## src/rtl/biquad8_pkg.sv

```systemverilog
`default_nettype none
// +---------------------------------------------------------------------------+
// | biquad8_pkg : register map, coefficient width and loader FSM states shared |
// | by the biquad8 coefficient loader.                     Revision: 1.0       |
// +---------------------------------------------------------------------------+
package biquad8_pkg;

    localparam logic [6:0] REG_UPDATE  = 7'h00;
    localparam logic [6:0] REG_FIR     = 7'h04;
    localparam logic [6:0] REG_IIR     = 7'h08;
    localparam logic [6:0] REG_INC     = 7'h0C;
    localparam logic [6:0] REG_POLEFIR = 7'h10;

    localparam int COEF_W   = 18;
    localparam int WB_ADR_W = 7;
    localparam int ENTRY_W  = WB_ADR_W + COEF_W;

    typedef enum logic [2:0] {
        ST_IDLE   = 3'd0,
        ST_FETCH  = 3'd1,
        ST_WRITE  = 3'd2,
        ST_GAP    = 3'd3,
        ST_UPDATE = 3'd4,
        ST_DONE   = 3'd5
    } state_e;

endpackage
`default_nettype wire

```

## src/rtl/biquad8_coeff_table.sv

```systemverilog
`default_nettype none
// +---------------------------------------------------------------------------+
// | biquad8_coeff_table : DEPTH x WIDTH simple dual-port RAM, registered read. |
// |                                                        Revision: 1.0       |
// +---------------------------------------------------------------------------+
module biquad8_coeff_table #(
    parameter int DEPTH = 32,
    parameter int AW    = 5,
    parameter int WIDTH = 25
) (
    input  logic             clk,
    input  logic             i_wr_en,
    input  logic [AW-1:0]    i_wr_addr,
    input  logic [WIDTH-1:0] i_wr_data,
    input  logic [AW-1:0]    i_rd_addr,
    output logic [WIDTH-1:0] o_rd_data
);

    logic [WIDTH-1:0] mem_q [DEPTH];
    logic [WIDTH-1:0] rd_data_q;

    // Contents are deliberately not reset; the host reloads them as needed.
    always_ff @(posedge clk) begin
        if (i_wr_en) begin
            mem_q[i_wr_addr] <= i_wr_data;
        end
        rd_data_q <= mem_q[i_rd_addr];
    end

    assign o_rd_data = rd_data_q;

endmodule
`default_nettype wire

```

## src/rtl/biquad8_coeff_loader.sv

```systemverilog
`default_nettype none
// +---------------------------------------------------------------------------+
// | biquad8_coeff_loader : WISHBONE master replaying a stored coefficient      |
// | program into the biquad8 wrapper control target.       Revision: 1.0       |
// +---------------------------------------------------------------------------+
module biquad8_coeff_loader
    import biquad8_pkg::*;
#(
    parameter int DEPTH      = 32,
    parameter int AW         = 5,
    parameter int TIMEOUT    = 255,
    parameter int GAP_CYCLES = 2
) (
    input  logic          wb_clk_i,
    input  logic          wb_rst_i,
    input  logic          tbl_wr_i,
    input  logic [AW-1:0] tbl_adr_i,
    input  logic [24:0]   tbl_dat_i,
    input  logic          start_i,
    input  logic [AW:0]   len_i,
    input  logic          auto_update_i,
    output logic          busy_o,
    output logic          done_o,
    output logic          timeout_o,
    output logic          m_wb_cyc_o,
    output logic          m_wb_stb_o,
    output logic          m_wb_we_o,
    output logic [6:0]    m_wb_adr_o,
    output logic [31:0]   m_wb_dat_o,
    output logic [3:0]    m_wb_sel_o,
    input  logic          m_wb_ack_i,
    input  logic          m_wb_err_i
);

    localparam int                TCNT_W   = $clog2(TIMEOUT + 1);
    localparam int                GAP_W    = (GAP_CYCLES > 1) ? $clog2(GAP_CYCLES) : 1;
    localparam logic [AW:0]       LEN_MAX  = (AW + 1)'(DEPTH);
    localparam logic [TCNT_W-1:0] TCNT_MAX = TCNT_W'(TIMEOUT);
    localparam logic [GAP_W-1:0]  GAP_LAST = GAP_W'(GAP_CYCLES - 1);

    state_e              state_q, state_d;
    logic [AW:0]         idx_q, idx_d;
    logic [AW:0]         len_q, len_d;
    logic                auto_q, auto_d;
    logic [TCNT_W-1:0]   tcnt_q, tcnt_d;
    logic [GAP_W-1:0]    gcnt_q, gcnt_d;
    logic                cyc_q, cyc_d;
    logic                busy_q, busy_d;
    logic                done_q, done_d;
    logic                tout_q, tout_d;

    logic [AW:0]         w_len_clamped;
    logic [ENTRY_W-1:0]  w_entry;
    logic                w_in_write;
    logic                w_in_update;

    biquad8_coeff_table #(
        .DEPTH (DEPTH),
        .AW    (AW),
        .WIDTH (ENTRY_W)
    ) u_table (
        .clk       (wb_clk_i),
        .i_wr_en   (tbl_wr_i && !busy_q),
        .i_wr_addr (tbl_adr_i),
        .i_wr_data (tbl_dat_i),
        .i_rd_addr (idx_q[AW-1:0]),
        .o_rd_data (w_entry)
    );

    assign w_len_clamped = (len_i > LEN_MAX) ? LEN_MAX : len_i;

    always_comb begin
        state_d = state_q;
        idx_d   = idx_q;
        len_d   = len_q;
        auto_d  = auto_q;
        tcnt_d  = '0;
        gcnt_d  = '0;
        cyc_d   = cyc_q;
        busy_d  = busy_q;
        done_d  = 1'b0;
        tout_d  = tout_q;

        unique case (state_q)
            ST_IDLE: begin
                if (start_i) begin
                    len_d  = w_len_clamped;
                    auto_d = auto_update_i;
                    tout_d = 1'b0;
                    idx_d  = '0;
                    busy_d = 1'b1;
                    if (w_len_clamped != '0) begin
                        state_d = ST_FETCH;
                    end else if (auto_update_i) begin
                        state_d = ST_UPDATE;
                        cyc_d   = 1'b1;
                    end else begin
                        state_d = ST_DONE;
                    end
                end
            end
            ST_FETCH: begin
                state_d = ST_WRITE;
                cyc_d   = 1'b1;
            end
            ST_WRITE, ST_UPDATE: begin
                // err outranks a coincident ack; a late ack at the limit still completes
                if (m_wb_err_i || (!m_wb_ack_i && (tcnt_q == TCNT_MAX))) begin
                    cyc_d   = 1'b0;
                    tout_d  = 1'b1;
                    busy_d  = 1'b0;
                    state_d = ST_IDLE;
                end else if (m_wb_ack_i) begin
                    cyc_d = 1'b0;
                    if (state_q == ST_WRITE) begin
                        idx_d   = idx_q + 1'b1;
                        state_d = ST_GAP;
                    end else begin
                        state_d = ST_DONE;
                    end
                end else begin
                    tcnt_d = tcnt_q + 1'b1;
                end
            end
            ST_GAP: begin
                if (gcnt_q == GAP_LAST) begin
                    if (idx_q < len_q) begin
                        state_d = ST_FETCH;
                    end else if (auto_q) begin
                        state_d = ST_UPDATE;
                        cyc_d   = 1'b1;
                    end else begin
                        state_d = ST_DONE;
                    end
                end else begin
                    gcnt_d = gcnt_q + 1'b1;
                end
            end
            ST_DONE: begin
                state_d = ST_IDLE;
                busy_d  = 1'b0;
                done_d  = 1'b1;
            end
            default: begin
                state_d = ST_IDLE;
            end
        endcase
    end

    always_ff @(posedge wb_clk_i) begin
        if (wb_rst_i) begin
            state_q <= ST_IDLE;
            idx_q   <= '0;
            len_q   <= '0;
            auto_q  <= 1'b0;
            tcnt_q  <= '0;
            gcnt_q  <= '0;
            cyc_q   <= 1'b0;
            busy_q  <= 1'b0;
            done_q  <= 1'b0;
            tout_q  <= 1'b0;
        end else begin
            state_q <= state_d;
            idx_q   <= idx_d;
            len_q   <= len_d;
            auto_q  <= auto_d;
            tcnt_q  <= tcnt_d;
            gcnt_q  <= gcnt_d;
            cyc_q   <= cyc_d;
            busy_q  <= busy_d;
            done_q  <= done_d;
            tout_q  <= tout_d;
        end
    end

    assign w_in_write  = (state_q == ST_WRITE);
    assign w_in_update = (state_q == ST_UPDATE);

    assign busy_o     = busy_q;
    assign done_o     = done_q;
    assign timeout_o  = tout_q;
    assign m_wb_cyc_o = cyc_q;
    assign m_wb_stb_o = cyc_q;
    assign m_wb_we_o  = cyc_q;

    // Entry data comes straight off the RAM read register, which holds while idx is stable.
    assign m_wb_adr_o = w_in_write ? (w_entry[ENTRY_W-1:COEF_W] & 7'h7C) : REG_UPDATE;
    assign m_wb_dat_o = w_in_write  ? {{(32 - COEF_W){1'b0}}, w_entry[COEF_W-1:0]} :
                        w_in_update ? 32'h1 : 32'h0;
    assign m_wb_sel_o = w_in_write  ? 4'hF :
                        w_in_update ? 4'h1 : 4'h0;

endmodule
`default_nettype wire

```

## config.mk

```make
export PLATFORM = asap7
export DESIGN_NAME = biquad8_coeff_loader
export DESIGN_NICKNAME = d
export VERILOG_FILES = /design/src/rtl/biquad8_pkg.sv /design/src/rtl/biquad8_coeff_table.sv /design/src/rtl/biquad8_coeff_loader.sv
export SDC_FILE = /design/constraint.sdc
export NUM_CORES = 1
export LEC_CHECK = 0
export BUFFER_PORTS_ARGS = -buffer_cell BUFx2_ASAP7_75t_R
export CORE_UTILIZATION = 55
export CORNER = BC
export DETAILED_ROUTE_END_ITERATION = 8
export PLACE_DENSITY = 0.7
export RECOVER_POWER = 50
export SYNTH_ARGS = -nofsm -noshare
export SYNTH_HDL_FRONTEND = slang
export SYNTH_SLANG_ARGS = --single-unit
```

## constraint.sdc

```tcl
# times in ps, capacitances in fF
create_clock -name wb_clk_i -period 240 [get_ports wb_clk_i]
set_clock_uncertainty 20 [all_clocks]
set_input_delay 36 -clock wb_clk_i [delete_from_list [all_inputs] [get_ports wb_clk_i]]
set_output_delay 36 -clock wb_clk_i [all_outputs]
set_load 1 [all_outputs]
```

# Word-level counts from Yosys, hierarchy flattened
# Memory sizes are Yosys's and may differ from the RTL's. A register that Yosys moved wholly into a read port is not among the register bits.
# Cells that the tools add are included.
[op_classes] n_addsub=3 magnitude_cmp=2 n_eq_ne=17 n_mux=39 n_bitwise=2 n_reduce_logical=19
[ops] cell="$mux W6" n=5
[ops] cell="$mux W3" n=7
[ops] cell="$ne A2 B2 Y1 const B" n=10
[ops] cell="$mux W1" n=19
[ops] cell="$mux W18" n=1
[ops] cell="$pmux W3 S4" n=1
[ops] cell="$pmux W6 S2" n=1
[ops] cell="$reduce_and A3 Y1" n=3
[ops] cell="$add A8 B1 Y8 const B" n=1
[ops] cell="$eq A8 B8 Y1 const B" n=1
[ops] cell="$reduce_and A8 Y1" n=1
[ops] cell="$mux W7" n=1
[ops] cell="$add A6 B1 Y6 const B" n=1
[ops] cell="$eq A3 B2 Y1 const B" n=2
[ops] cell="$eq A3 B3 Y1 const B" n=2
[ops] cell="$gt A6 B6 Y1 const B" n=1
[ops] cell="$lt A6 B6 Y1" n=1
[ops] cell="$reduce_bool A6 Y1" n=1
[ops] cell="$reduce_and A5 Y1" n=1
[ops] cell="$mux W4" n=1
[ops] cell="$pmux W1 S4" n=1
[ops] cell="$reduce_bool A4 Y1" n=1
[ops] cell="$reduce_or A4 Y1" n=1
[ops] cell="$eq A3 B1 Y1 const B" n=1
[ops] cell="other kinds (14)" n=17
[totals] register_bits=29 ram_bits=800 in_bits=43 output_inout_bits=49 elab_cells=93 memories=1
[mem_list] name="u_table.mem_q" depth=32 width=25 rd=1 rd_clocked_by_memory_dff=1 write_ports=1 line="biquad8_coeff_table.sv:19" rtl="logic [WIDTH-1:0] mem_q [DEPTH];"

# Logic depth before layout (Yosys ltp)
# Gate-level depths: netlist of the first run.
[depth] ltp_word=6 depth_mapped=10 depth_no_buf=7

# Cells and area by module
# From an unflattened synthesis of the first run, not the netlist that was laid out.
[unflattened] hier_cells=4558 area_unflattened_um2=568.941
[modules_own_cells] mod="biquad8_coeff_table" instances=1 cells_each=4329 area_per_inst_um2=541.778 seq_area_each_um2=240.570
[modules_own_cells] mod="biquad8_coeff_loader" instances=1 cells_each=229 area_per_inst_um2=27.163 seq_area_each_um2=8.456

# Worst setup path before layout of the first run
# Ideal clock, no wire load.
[synth_path] kind="register -> register" startpoint="register busy_q, in the netlist busy_o" endpoint="memory u_table.mem_q[11][7]" setup_ps=7.8 arrival_time_ps=192.4 required_time_ps=212.2 setup_slack_ps=19.7 path_stages_with_launch=8 path_buffers=3 synth_period_minus_slack_ps=220.3 cell_sequence="DFFHQNx1 AND4x1 BUFx2 AND2x2 BUFx3 BUFx3 NOR2x1 AO21x1"
[synth_between] elab_chain_len=4
[synth_lines] element="start, declared" line="biquad8_coeff_loader.sv:48" rtl="logic busy_q, busy_d;"
[synth_lines] element="start signal, assigned" line="biquad8_coeff_loader.sv:170" rtl="busy_q <= busy_d;"
[synth_lines] element="$logic_not A1 Y1" line="biquad8_coeff_loader.sv:63" rtl=".i_wr_en (tbl_wr_i && !busy_q),"
[synth_lines] element="$logic_and A1 B1 Y1" line="biquad8_coeff_loader.sv:63"
[synth_lines] element="$mux W1" line="biquad8_coeff_table.sv:24" rtl="if (i_wr_en) begin"
[synth_lines] element="$mux W1 (implied by the code)" line="biquad8_coeff_table.sv:25" rtl="mem_q[i_wr_addr] <= i_wr_data;"
[synth_lines] element="end, declared" line="biquad8_coeff_table.sv:19"
# No other way between the ends.

# Final worst setup path of the first run
[layout_path] startpoint="register state_q[2]" endpoint="output m_wb_dat_o[6]"
[layout_between] elab_chain_len=2
[layout_lines] element="start, declared" line="biquad8_coeff_loader.sv:41" rtl="state_e state_q, state_d;"
[layout_lines] element="start signal, assigned" line="biquad8_coeff_loader.sv:163" rtl="state_q <= state_d;"
[layout_lines] element="$eq A3 B2 Y1" line="biquad8_coeff_loader.sv:176" rtl="assign w_in_write = (state_q == ST_WRITE);"
[layout_lines] element="$mux W18" line="biquad8_coeff_loader.sv:188" rtl="assign m_wb_dat_o = w_in_write ? {{(32 - COEF_W){1'b0}}, w_entry[COEF_W-1:0]} :"
[layout_lines] element="end, declared" line="biquad8_coeff_loader.sv:29" rtl="output logic [31:0] m_wb_dat_o,"
# No other way between the ends.

==> reports/results.ini, run 1 <==
[outcome]
outcome=finished with violations
violations=setup timing

[min_path]
min_from=tbl_dat_i[14]
hp-class=in -> reg
worstHoldEndpoint=u_table.mem_q[25][14]
min_path_cells=5

[floorplan]
dieArea_um2=1100
ioPinCount=92
die_h_um=33.2
core_um2=967
start_util_pct=55.3
rows=115
die_x_um=33.2

[timing]
timing.final.ws_setup_ps=-42.5
hold_slack_ps=3.83
finalCritPeriodShare_pct=118
slew_headroom_pct=64.1
setup-tns-final_ps=-1544
rsz0062_at_grt=true
setup_viol=63
max_freq_ghz=3.54
worst_slew_pin_slew_ps=115
fin_crit_ps=282
drv_slew=0
hold_viol_final=0

[setup_path]
cp_max_fo=8
startpoint_type=register
worstSetupPathType=reg -> out
cp_slowest_stage_delay_ps=43
critPathSlowestCell=DFFHQNx1
timing.rr.end=u_table.o_rd_data[14]
cp.buffers_inverters=3
cpLargestDelayFamily=simple AND/OR/NAND/NOR gates
reg2reg_depth=10
cp_cell_sequence=INVx2, OR3x2, BUFx12f, NOR2x2, BUFx3
cp.required_ps=184
arrival_ps=226
regToRegStartpoint=idx_q[0]
ff2ff_setup_slack_ps=-31
end_kind=primary output

[grt]
gr-total-overflow=0
grt_pass1_vias=32600
grt_usage_pct=13.7
grt_max_degree=35
grt_pass1_wl_mm=19.0

[clock_network]
cts_buffers=42
cts_tree=done
clockBufferDepth=3
htree_levels=2
clkTransAtPathRegs_ps=15
clock_sinks=788
root_buffer=BUFx8
clk_latency_ps=82

[place]
numPlacedInstances=4571
place_ws_ps=-9.76
dp_hpwl_mm=8.06
io_buffer_count=73
place_congestion=0.581

[power]
p_leak_nw=418
p_seq_share_pct=47.6
swShare_pct=28.9
p_int_mw=13.8
powerDensity_nw_per_um2=32500
vdd_ir_drop_max_mv=13.8
p_switching_mw=5.64
comb_power_share_pct=32.2
pwr-share-clk_pct=20.2

[route]
drt_pass1_iterations=4
drt_iter0_drc=1011
drc=0
ant_nets=0
vias=38700
routed_via_density=7.91
routed_wl_mm=13.2
wire_per_inst_um=2.69

[yosys]
avgSynthCellArea_um2=0.123
netlist_instances=4353
ys_seq_area_share_pct=42.9
synth_cell_types=36
ys_seq_elements=788
synth.cell_area_um2=535
yosys_warnings=1

[job]
cap_viol_max_count=0

[finish]
instances_no_fill=4897
seq_area_um2=230
antenna_cells=0
n_fill_cell=4854
multiInputGateArea_um2=256
fin_nets=4621
syn_to_final_growth_pct=11.9
drive_above_1_share_pct=26.0

==> cell usage after synthesis <==
library cell,count,area [um^2]
OR4x1,6,0.612
OR2x2,5,0.437
OR5x1,1,0.117
XOR2x2,3,0.481
AO221x1,3,0.437
AO22x1,2,0.262
INVx3,2,0.146
BUFx12f,2,0.525
OAI21x1,3,0.350
BUFx2,312,22.7
MAJx2,1,0.131
NOR2x2,6,0.875
AOI221x1,1,0.204
NAND2x1,375,32.8
INVx1,387,16.9
TIELOx1,1,0.0437
INVx2,3,0.175
AND4x1,10,1.02
AO222x2,1,0.175
BUFx6f,10,1.46
AO211x2,1,0.233
AND3x1,141,12.3
BUFx4f,22,2.57
AO32x1,3,0.350
AO21x1,784,68.6
BUFx3,77,6.74
OA211x2,358,41.8
AOI211x1,1,0.175
AOI21x1,24,2.80
AND2x2,58,5.07
NOR2x1,705,61.7
OR3x1,201,17.6
DFFHQNx1,788,230
AOI22x1,1,0.146
OA21x2,54,5.51
OA31x2,1,0.219
==> registers in the layout, indices dropped and copies added, names as in the netlist <==
name	cells
idx_q	6
tcnt_q	8
m_wb_cyc_o	1
gcnt_q	1
auto_q	1
u_table.o_rd_data	23
done_o	1
state_q	3
busy_o	1
u_table.mem_q	736
len_q	6
timeout_o	1
==> stage by stage <==
step	util [%]	cell area, um^2	power [mW]
after floorplan	-	536	14.4
after global placement	56.4	546	15.0
after detailed placement	56.4	546	15.0
after CTS	61.3	593	19.3
after global routing	61.9	599	20.0
final	61.9	599	19.5
==> layout make-up <==
| cell class | instances | area share [%] |
|---|---|---|
| tie cells | 16 | 0.117 |
| inverters | 392 | 2.92 |
| clock inverters | 9 | 0.253 |
| repair inverters | 2 | 0.0243 |
| clock buffers | 66 | 2.93 |
| multi-input cells | 2750 | 42.8 |
| well taps | 288 | 1.40 |
| flip-flops and latches | 788 | 38.4 |
| repair buffers | 586 | 11.2 |
==> layout by cell type, fill, tap and decap left out, types with 26 or more instances in the layout <==
| cell | count |
|---|---|
| AO21x1 | 784 |
| DFFHQNx1 | 784 |
| NOR2x1 | 685 |
| INVx1 | 384 |
| NAND2x1 | 366 |
| OA211x2 | 358 |
| BUFx2 | 206 |
| OR3x1 | 200 |
| BUFx3 | 171 |
| AND3x1 | 140 |
| BUFx6f | 117 |
| BUFx12f | 63 |
| AND2x2 | 57 |
| OA21x2 | 54 |
| BUFx4f | 40 |
| BUFx16f | 37 |
| NOR2x2 | 26 |
==> routing by layer <==
metal / vias up / track usage [%] / part of all wire, % / wire [um]
M1: 14700 / - / - / -
M2: 21400 / 35.1 / 39 / 5140
M3: 2457 / 27.7 / 48 / 6320
M4: 192 / 2.30 / 11 / 1520
M5: 6 / 1.66 / 1.6 / 210
M6: 2 / 0 / 0.015 / 2
M7: - / 0 / 0 / 0
==> kinds of logic after synthesis <==
family                     after synthesis  share of synthesized area, %
other                                    1                       0.00817
and+or+nand+nor                       1508                          24.8
AOI/OAI and AO/OA                     1237                          22.6
DFF                                    788                          42.9
xor gates and xnor gates                 3                        0.0899
buffers and inverters                  815                          9.58
adders and majority gates                1                        0.0245
==> worst reg2reg max path: cells and delay by family, from the launching register on <==
family	cells	stage delay, ps
buf+inv	4	87
compound gates	1	26
simple gates	5	75
flops	1	53
==> worst max path at each step <==
stage | slack (ps) | cells after the start | endpoint | startpoint
after floorplan | 20 | 7 | u_table.mem_q[11][7] | busy_o
after global placement | -12 | 8 | u_table.o_rd_data[2] | idx_q[0]
after detailed placement | -10 | 8 | u_table.o_rd_data[2] | idx_q[0]
after CTS | -44 | 6 | m_wb_dat_o[16] | state_q[0]
after global routing | -49 | 6 | m_wb_dat_o[16] | state_q[2]
final | -42 | 5 | m_wb_dat_o[6] | state_q[2]
==> power by group through the flow <==
stage / sequential, mW / combinational [mW] / clock (mW)
4_1_cts: 9.27 / 6.11 / 3.93
3_5_place_dp: 9.40 / 5.62 / 0
2_1_floorplan: 9.27 / 5.16 / 0
6_report: 9.27 / 6.28 / 3.93
3_3_place_gp: 9.40 / 5.56 / 0
5_1_grt: 9.35 / 6.54 / 4.07
==> what timing repair did <==
action	4_1_cts	5_1_grt
cloned	38	16
setup buffers	24	24
endpoints found under the hold margin	685	0
setup endpoints to repair	84	69
pin swaps	78	64
hold buffers	156	0
resized for setup	221	71
Power figures use the tool's default switching activity.
==> run 2: changes to the inputs <==
--- a/config.mk
+++ b/config.mk
@@ -5,6 +5,7 @@
 export SDC_FILE = /design/constraint.sdc
 export NUM_CORES = 1
 export LEC_CHECK = 0
+export ABC_AREA = 1
 export BUFFER_PORTS_ARGS = -buffer_cell BUFx2_ASAP7_75t_R
 export CORE_UTILIZATION = 55
 export CORNER = BC
==> run 2 against run 1 <==
- largest cell class unchanged
- sequential power fell by 14%
- largest power group unchanged
- non-clock buffer count down 15
- wire length grew 2.2%
- critical path depth is 2 higher
- the flow still finishes with violations (setup timing)
- maximum frequency rose by 2.7%
==> reports/results.ini, run 2 <==
[yosys]
synthFlopType=DFFHQNx1
avgSynthCellArea_um2=0.126  ; +2.0%
yosys_warnings=1  ; unchanged
synth.cell_area_um2=530  ; -0.99%
synth_cell_types=37  ; +2.8%
netlist_instances=4224  ; -3.0%
yosys-top-cells-area=DFFHQNx1 43%, AO21x1 13%, NAND2x1 8.4%
ys_seq_area_share_pct=43.3  ; +0.43 points
synth_commonest_cells=788 x DFFHQNx1, 769 x AO21x1, 511 x NAND2x1
synth_top_cell_by_area=DFFHQNx1
async_reset_ff_share_pct=0  ; unchanged
ys_seq_elements=788  ; unchanged
synth_top_area_share_pct=43.3  ; +0.43 points
synth_most_common_cell=DFFHQNx1

[floorplan]
die_x_um=33.0  ; -0.46%
rows=114  ; -0.87%
die_h_um=33.0  ; -0.46%
start_util_pct=55.6  ; +0.22 points
ioPinCount=92  ; unchanged
core_um2=954  ; -1.4%
dieArea_um2=1090  ; -0.93%

[power]
pwr-share-clk_pct=20.8  ; +0.6 points
p_switching_mw=5.90  ; +4.6%
p_int_mw=13.0  ; -5.9%
p_seq_share_pct=42.2  ; -5.4 points
powerDensity_nw_per_um2=32200  ; -1.0%
vdd_ir_drop_max_mv=10.8  ; -22%
comb_power_share_pct=37.0  ; +4.8 points
p_leak_nw=374  ; -11%
swShare_pct=31.2  ; +2.2 points

[clock_network]
clock_sinks=788  ; unchanged
cts_buffers=41  ; -2.4%
root_buffer=BUFx8
htree_levels=2  ; unchanged
clk_latency_ps=77  ; -5 ps
clockBufferDepth=3  ; unchanged
clkTransAtPathRegs_ps=23  ; +8 ps
cts_tree=done

[setup_path]
cp_cell_sequence=INVx2, AND3x4, INVx5, BUFx12f, BUFx12f, NOR2x1, BUFx2
cp_max_fo=11  ; +3
reg2reg_depth=10  ; unchanged
worstSetupPathType=reg -> out
end_kind=primary output
startpoint_type=register
critPathSlowestCell=DFFHQNx1
timing.rr.end=u_table.o_rd_data[11]
path_depth=7  ; +2
cpLargestDelayFamily=buffers and inverters
cpMostUsedCell=BUFx12f
cp_slowest_stage_delay_ps=42  ; about the same
cp.buffers_inverters=5  ; +2
arrival_ps=219  ; -7 ps
regToRegStartpoint=idx_q[0]
cp.required_ps=184  ; about the same
ff2ff_setup_slack_ps=-19  ; +12 ps

[min_path]
min_path_cells=6  ; +1
min_from=tbl_dat_i[24]
hp-class=in -> reg
worstHoldEndpoint=u_table.mem_q[23][24]

[outcome]
violations=setup timing
outcome=finished with violations

[place]
place_congestion=0.584  ; +0.50%
place_ws_ps=-2.13  ; +7.64 ps
io_buffer_count=73  ; unchanged
dp_hpwl_mm=8.75  ; +8.6%
placed_cell_area_um2=549  ; +0.56%
numPlacedInstances=4507  ; -1.4%

[finish]
largest_reg_flops=736  ; unchanged
drive_above_1_share_pct=25.1  ; -0.91 points
fin_nets=4535  ; -1.9%
syn_to_final_growth_pct=10.9
instances_no_fill=4807  ; -1.8%
n_fill_cell=5148  ; +6.1%
stdcell_area_um2=588  ; -1.8%
regMostFlops=u_table.mem_q
antenna_cells=0  ; unchanged
fin_util_pct=61.6  ; -0.28 points
layout_common_cells=785 x DFFHQNx1, 768 x AO21x1, 519 x NAND2x1
layout_commonest_cell=DFFHQNx1

[route]
wire_per_inst_um=2.80  ; +4.1%
vias=38000  ; -1.8%
routed_wl_mm=13.5  ; +2.2%
drc=0  ; unchanged
drt_pass1_iterations=6  ; +2
ant_nets=0  ; unchanged
drt_iter0_drc=825  ; -18%
routed_via_density=7.91  ; about the same

[timing]
max_freq_ghz=3.63  ; +2.7%
worst_slew_pin_slew_ps=129  ; +14.2 ps
rsz0062_at_grt=true
slew_headroom_pct=59.7  ; -4.4 points
timing.final.ws_setup_ps=-35.2  ; +7.30 ps
hold_viol_final=0  ; unchanged
setup_viol=138  ; +120%
finalCritPeriodShare_pct=115  ; -3.0 points
drv_slew=0  ; unchanged
fin_crit_ps=275  ; -7.30 ps

[grt]
grt_usage_pct=14.2  ; +0.51 points
grt_max_degree=50  ; +43%
grt_pass1_wl_mm=19.1  ; +0.72%
gr-total-overflow=0  ; unchanged
grt_pass1_vias=32600  ; +0.083%

[job]
cap_viol_max_count=0  ; unchanged

-- run 2: what timing repair did --
action                                  in CTS  in global routing
gates resized for setup                     26                107
hold buffers                               123                  1
setup buffers                                6                 81
pin swaps                                    5                 71
cloned                                       1                 18
hold endpoints to repair                   471                  1
endpoints found under the setup margin      32                 55
-- run 2: cell type report --
type                            count  area [um^2]  area share [%]
Clock buffer                       65         18.0            3.06
Clock inverter                      7        0.685           0.117
Tap cell                          286         8.34            1.42
Sequential cell                   788          230            39.1
Inverter                          501         22.3            3.79
Multi-Input combinational cell   2573          252            42.8
Timing Repair Buffer              571         56.5            9.60
Tie cell                           16        0.700           0.119
-- run 2: power by group through the flow --
stage	clock [mW]	sequential, mW	combinational (mW)
3_5_place_dp	0	8.16	6.41
4_1_cts	3.93	8.00	6.61
6_report	3.93	7.99	7.01
5_1_grt	4.06	8.04	7.28
3_3_place_gp	0	8.16	6.38
2_1_floorplan	0	8.04	5.49
-- run 2: routing by layer --
layer / track usage [%] / routed length [um]
M3: 30.1 / 6650
M2: 35.0 / 5050
M5: 1.58 / 197
M4: 2.25 / 1580
M6: 0 / 5
M7: 0 / 0
-- run 2: worst min-delay path: stages --
cell	delay, ps
BUFx2	13
BUFx2	14
INVx1	5
BUFx3	21
NOR2x1	12
AO21x1	14
-- run 2: logic make-up (layout without fill, tap and decap cells) --
| family | after synthesis | in the layout | synth area share (%) |
|---|---|---|---|
| xor gates and xnor gates | 3 | 3 | 0.0908 |
| adders and majority gates | 1 | 1 | 0.0248 |
| AOI/OAI and AO/OA | 1446 | 1446 | 28.3 |
| buffers and inverters | 863 | 1144 | 9.24 |
| DFF | 788 | 788 | 43.3 |
| other | 1 | 16 | 0.00825 |
| and+or+nand+nor | 1122 | 1123 | 19.0 |
-- run 2: per-stage QoR --
stage | hold WS, ps | TNS (ps) | power, mW
2_1_floorplan | 15.1 | 0 | 13.5
3_3_place_gp | 16.0 | -1.21 | 14.5
3_5_place_dp | 16.8 | -2.38 | 14.6
4_1_cts | 0.559 | -792 | 18.5
5_1_grt | 2.65 | -2583 | 19.4
6_report | 5.84 | -1508 | 18.9
-- run 2: worst max-delay path by stage --
stage,startpoint,end,slack (ps)
after floorplan,state_q[1],idx_q[2],4
after global placement,idx_q[0],u_table.o_rd_data[22],-1
after detailed placement,idx_q[0],u_table.o_rd_data[22],-2
after CTS,state_q[1],m_wb_dat_o[1],-38
after global routing,state_q[1],m_wb_dat_o[1],-48
final,state_q[1],m_wb_dat_o[9],-35
==> run 3: changes to the inputs <==
--- a/config.mk
+++ b/config.mk
@@ -14,4 +14,6 @@
 export RECOVER_POWER = 50
 export SYNTH_ARGS = -nofsm -noshare
 export SYNTH_HDL_FRONTEND = slang
+export SYNTH_HIERARCHICAL = 1
+export SYNTH_MINIMUM_KEEP_SIZE = 0
 export SYNTH_SLANG_ARGS = --single-unit
==> run 3 against run 2 <==
- wire length rose by 2.1%
- total power is 13% higher
- sequential power down 2.5%
- final area up 14%
- utilization grew 0.14 points
- largest cell class unchanged
- die area rose by 13%
- first-iteration DRC count shrank 21%
- combinational power is 38% higher
- flip-flop and latch count unchanged
- via count increased by 9.5%
- the flow still finishes with violations (setup timing)
- critical path type unchanged
- critical path depth down 2
==> reports/results.ini, run 3 <==
[clock_network]
root_buffer=BUFx8
htree_levels=2  ; unchanged
cts_buffers=42  ; +2.4%
clock_sinks=788  ; unchanged
clkTransAtPathRegs_ps=15  ; -9 ps
clockBufferDepth=3  ; unchanged
cts_tree=done
clk_latency_ps=79  ; +2 ps

[timing]
worst_slew_pin_slew_ps=121  ; -8.36 ps
slew_headroom_pct=62.3  ; +2.6 points
fin_crit_ps=276  ; +0.635 ps
finalCritPeriodShare_pct=115  ; +0.26 points
drv_slew=0  ; unchanged
hold_viol_final=0  ; unchanged
max_freq_ghz=3.63  ; -0.23%
rsz0062_at_grt=true
setup_viol=186  ; +35%
timing.final.ws_setup_ps=-35.8  ; -0.635 ps

[yosys]
avgSynthCellArea_um2=0.117  ; -6.7%
synth.cell_area_um2=601  ; +13%
netlist_instances=5137  ; +22%
yosys_warnings=33  ; +32

[grt]
grt_pass1_wl_mm=19.5  ; +2.0%
grt_pass1_vias=35800  ; +9.8%
grt_usage_pct=12.6  ; -1.7 points
gr-total-overflow=0  ; unchanged
grt_max_degree=44  ; -12%

[setup_path]
startpoint_type=register
worstSetupPathType=reg -> out
arrival_ps=220  ; about the same
end_kind=primary output
cp.required_ps=184  ; about the same
cp_max_fo=9  ; -2

[finish]
largest_reg_flops=736  ; unchanged
fin_util_pct=61.8  ; +0.14 points
regMostFlops=u_table/mem_q
drive_above_1_share_pct=17.3  ; -7.8 points
fin_nets=5521  ; +22%
layout_commonest_cell=INVx1
antenna_cells=0  ; unchanged
syn_to_final_growth_pct=11.7
layout_common_cells=790 x INVx1, 785 x DFFHQNx1, 752 x NAND2x1
instances_no_fill=5813  ; +21%

[min_path]
hp-class=in -> reg

[route]
drt_iter0_drc=648  ; -21%
vias=41600  ; +9.5%
ant_nets=0  ; unchanged
routed_via_density=7.16  ; -9.4%
routed_wl_mm=13.8  ; +2.1%
wire_per_inst_um=2.37  ; -16%
drt_pass1_iterations=4  ; -2
drc=0  ; unchanged

[floorplan]
start_util_pct=55.3  ; -0.24 points
rows=122  ; +7.0%
core_um2=1090  ; +14%
die_h_um=35.1  ; +6.1%
ioPinCount=92  ; unchanged
dieArea_um2=1230  ; +13%
die_x_um=35.1  ; +6.1%

[outcome]
outcome=finished with violations
violations=setup timing

[place]
numPlacedInstances=5434  ; +21%
dp_hpwl_mm=8.95  ; +2.3%
place_congestion=0.572  ; -1.9%
io_buffer_count=73  ; unchanged

[job]
cap_viol_max_count=0  ; unchanged

[power]
p_total_mw=21.4  ; +13%
p_leak_nw=443  ; +18%
powerDensity_nw_per_um2=31900  ; -0.84%
vdd_ir_drop_max_mv=10.3  ; -4.1%

==> run 3: path summary, 6_finish.rpt <==
check,start,to,slack (ps),cells after the start
setup reg to reg,busy_o,u_table/mem_q[9][9],-20,9
setup / recovery,state_q[1],m_wb_dat_o[6],-36,5
hold / removal,tbl_dat_i[17],u_table/mem_q[1][17],8,6
hold reg to reg,gcnt_q,gcnt_q,20,1
==> run 3: what timing repair did <==
item / in CTS / in global routing
setup endpoints to repair: 34 / 50
endpoints found under the hold margin: 263 / 0
setup buffers: 6 / 98
pin swaps: 1 / 116
resized for setup: 22 / 287
hold buffers: 157 / 0
gates cloned: 1 / 47
==> run 3: critical path: stages, from the launching register on <==
cell	delay, ps
DFFHQNx2	44
INVx2	10
AND3x4	27
BUFx6f	22
AND2x2	15
BUFx2	13
==> run 3: area by class of cell <==
type | instances | area (um^2)
tie cells | 16 | 0.700
clock buffers | 71 | 18.8
flip-flops and latches | 788 | 230
clock inverters | 2 | 0.146
inverters | 805 | 35.8
multi-input cells | 3112 | 298
well taps | 306 | 8.92
repair inverters | 6 | 0.802
fillers | 5814 | 415
repair buffers | 707 | 78.4
==> run 3: report_power, final <==
part | leakage, nW | switching, mW | internal, mW
sequential | 126 | 0.426 | 7.36
combinational | 297 | 5.43 | 4.22
clock | 18.7 | 1.78 | 2.20
==> run 3: routing by layer <==
layer / vias up / GRT usage [%] / wire length, um / share of wire, %
M1: 16400 / - / - / -
M3: 2169 / 26.8 / 7000 / 51
M5: 0 / 1.47 / 220 / 1.6
M6: 0 / 0 / 0 / 0
M2: 22900 / 30.5 / 5210 / 38
M7: - / 0 / 0 / 0
M4: 211 / 1.88 / 1330 / 9.7
==> run 3: through the flow <==
stage | area [um^2] | setup TNS (ps) | hold WS, ps | worst slack, ps
finish | 671 | -1817 | 8.03 | -35.8
global route | 671 | -2397 | 3.39 | -43.8
CTS | 649 | -925 | 0.445 | -37.9
detailed placement | 617 | 0 | 17.5 | 3.42
global placement | 617 | 0 | 16.9 | 2.78
floorplan | 602 | 0 | 16.2 | 14.2
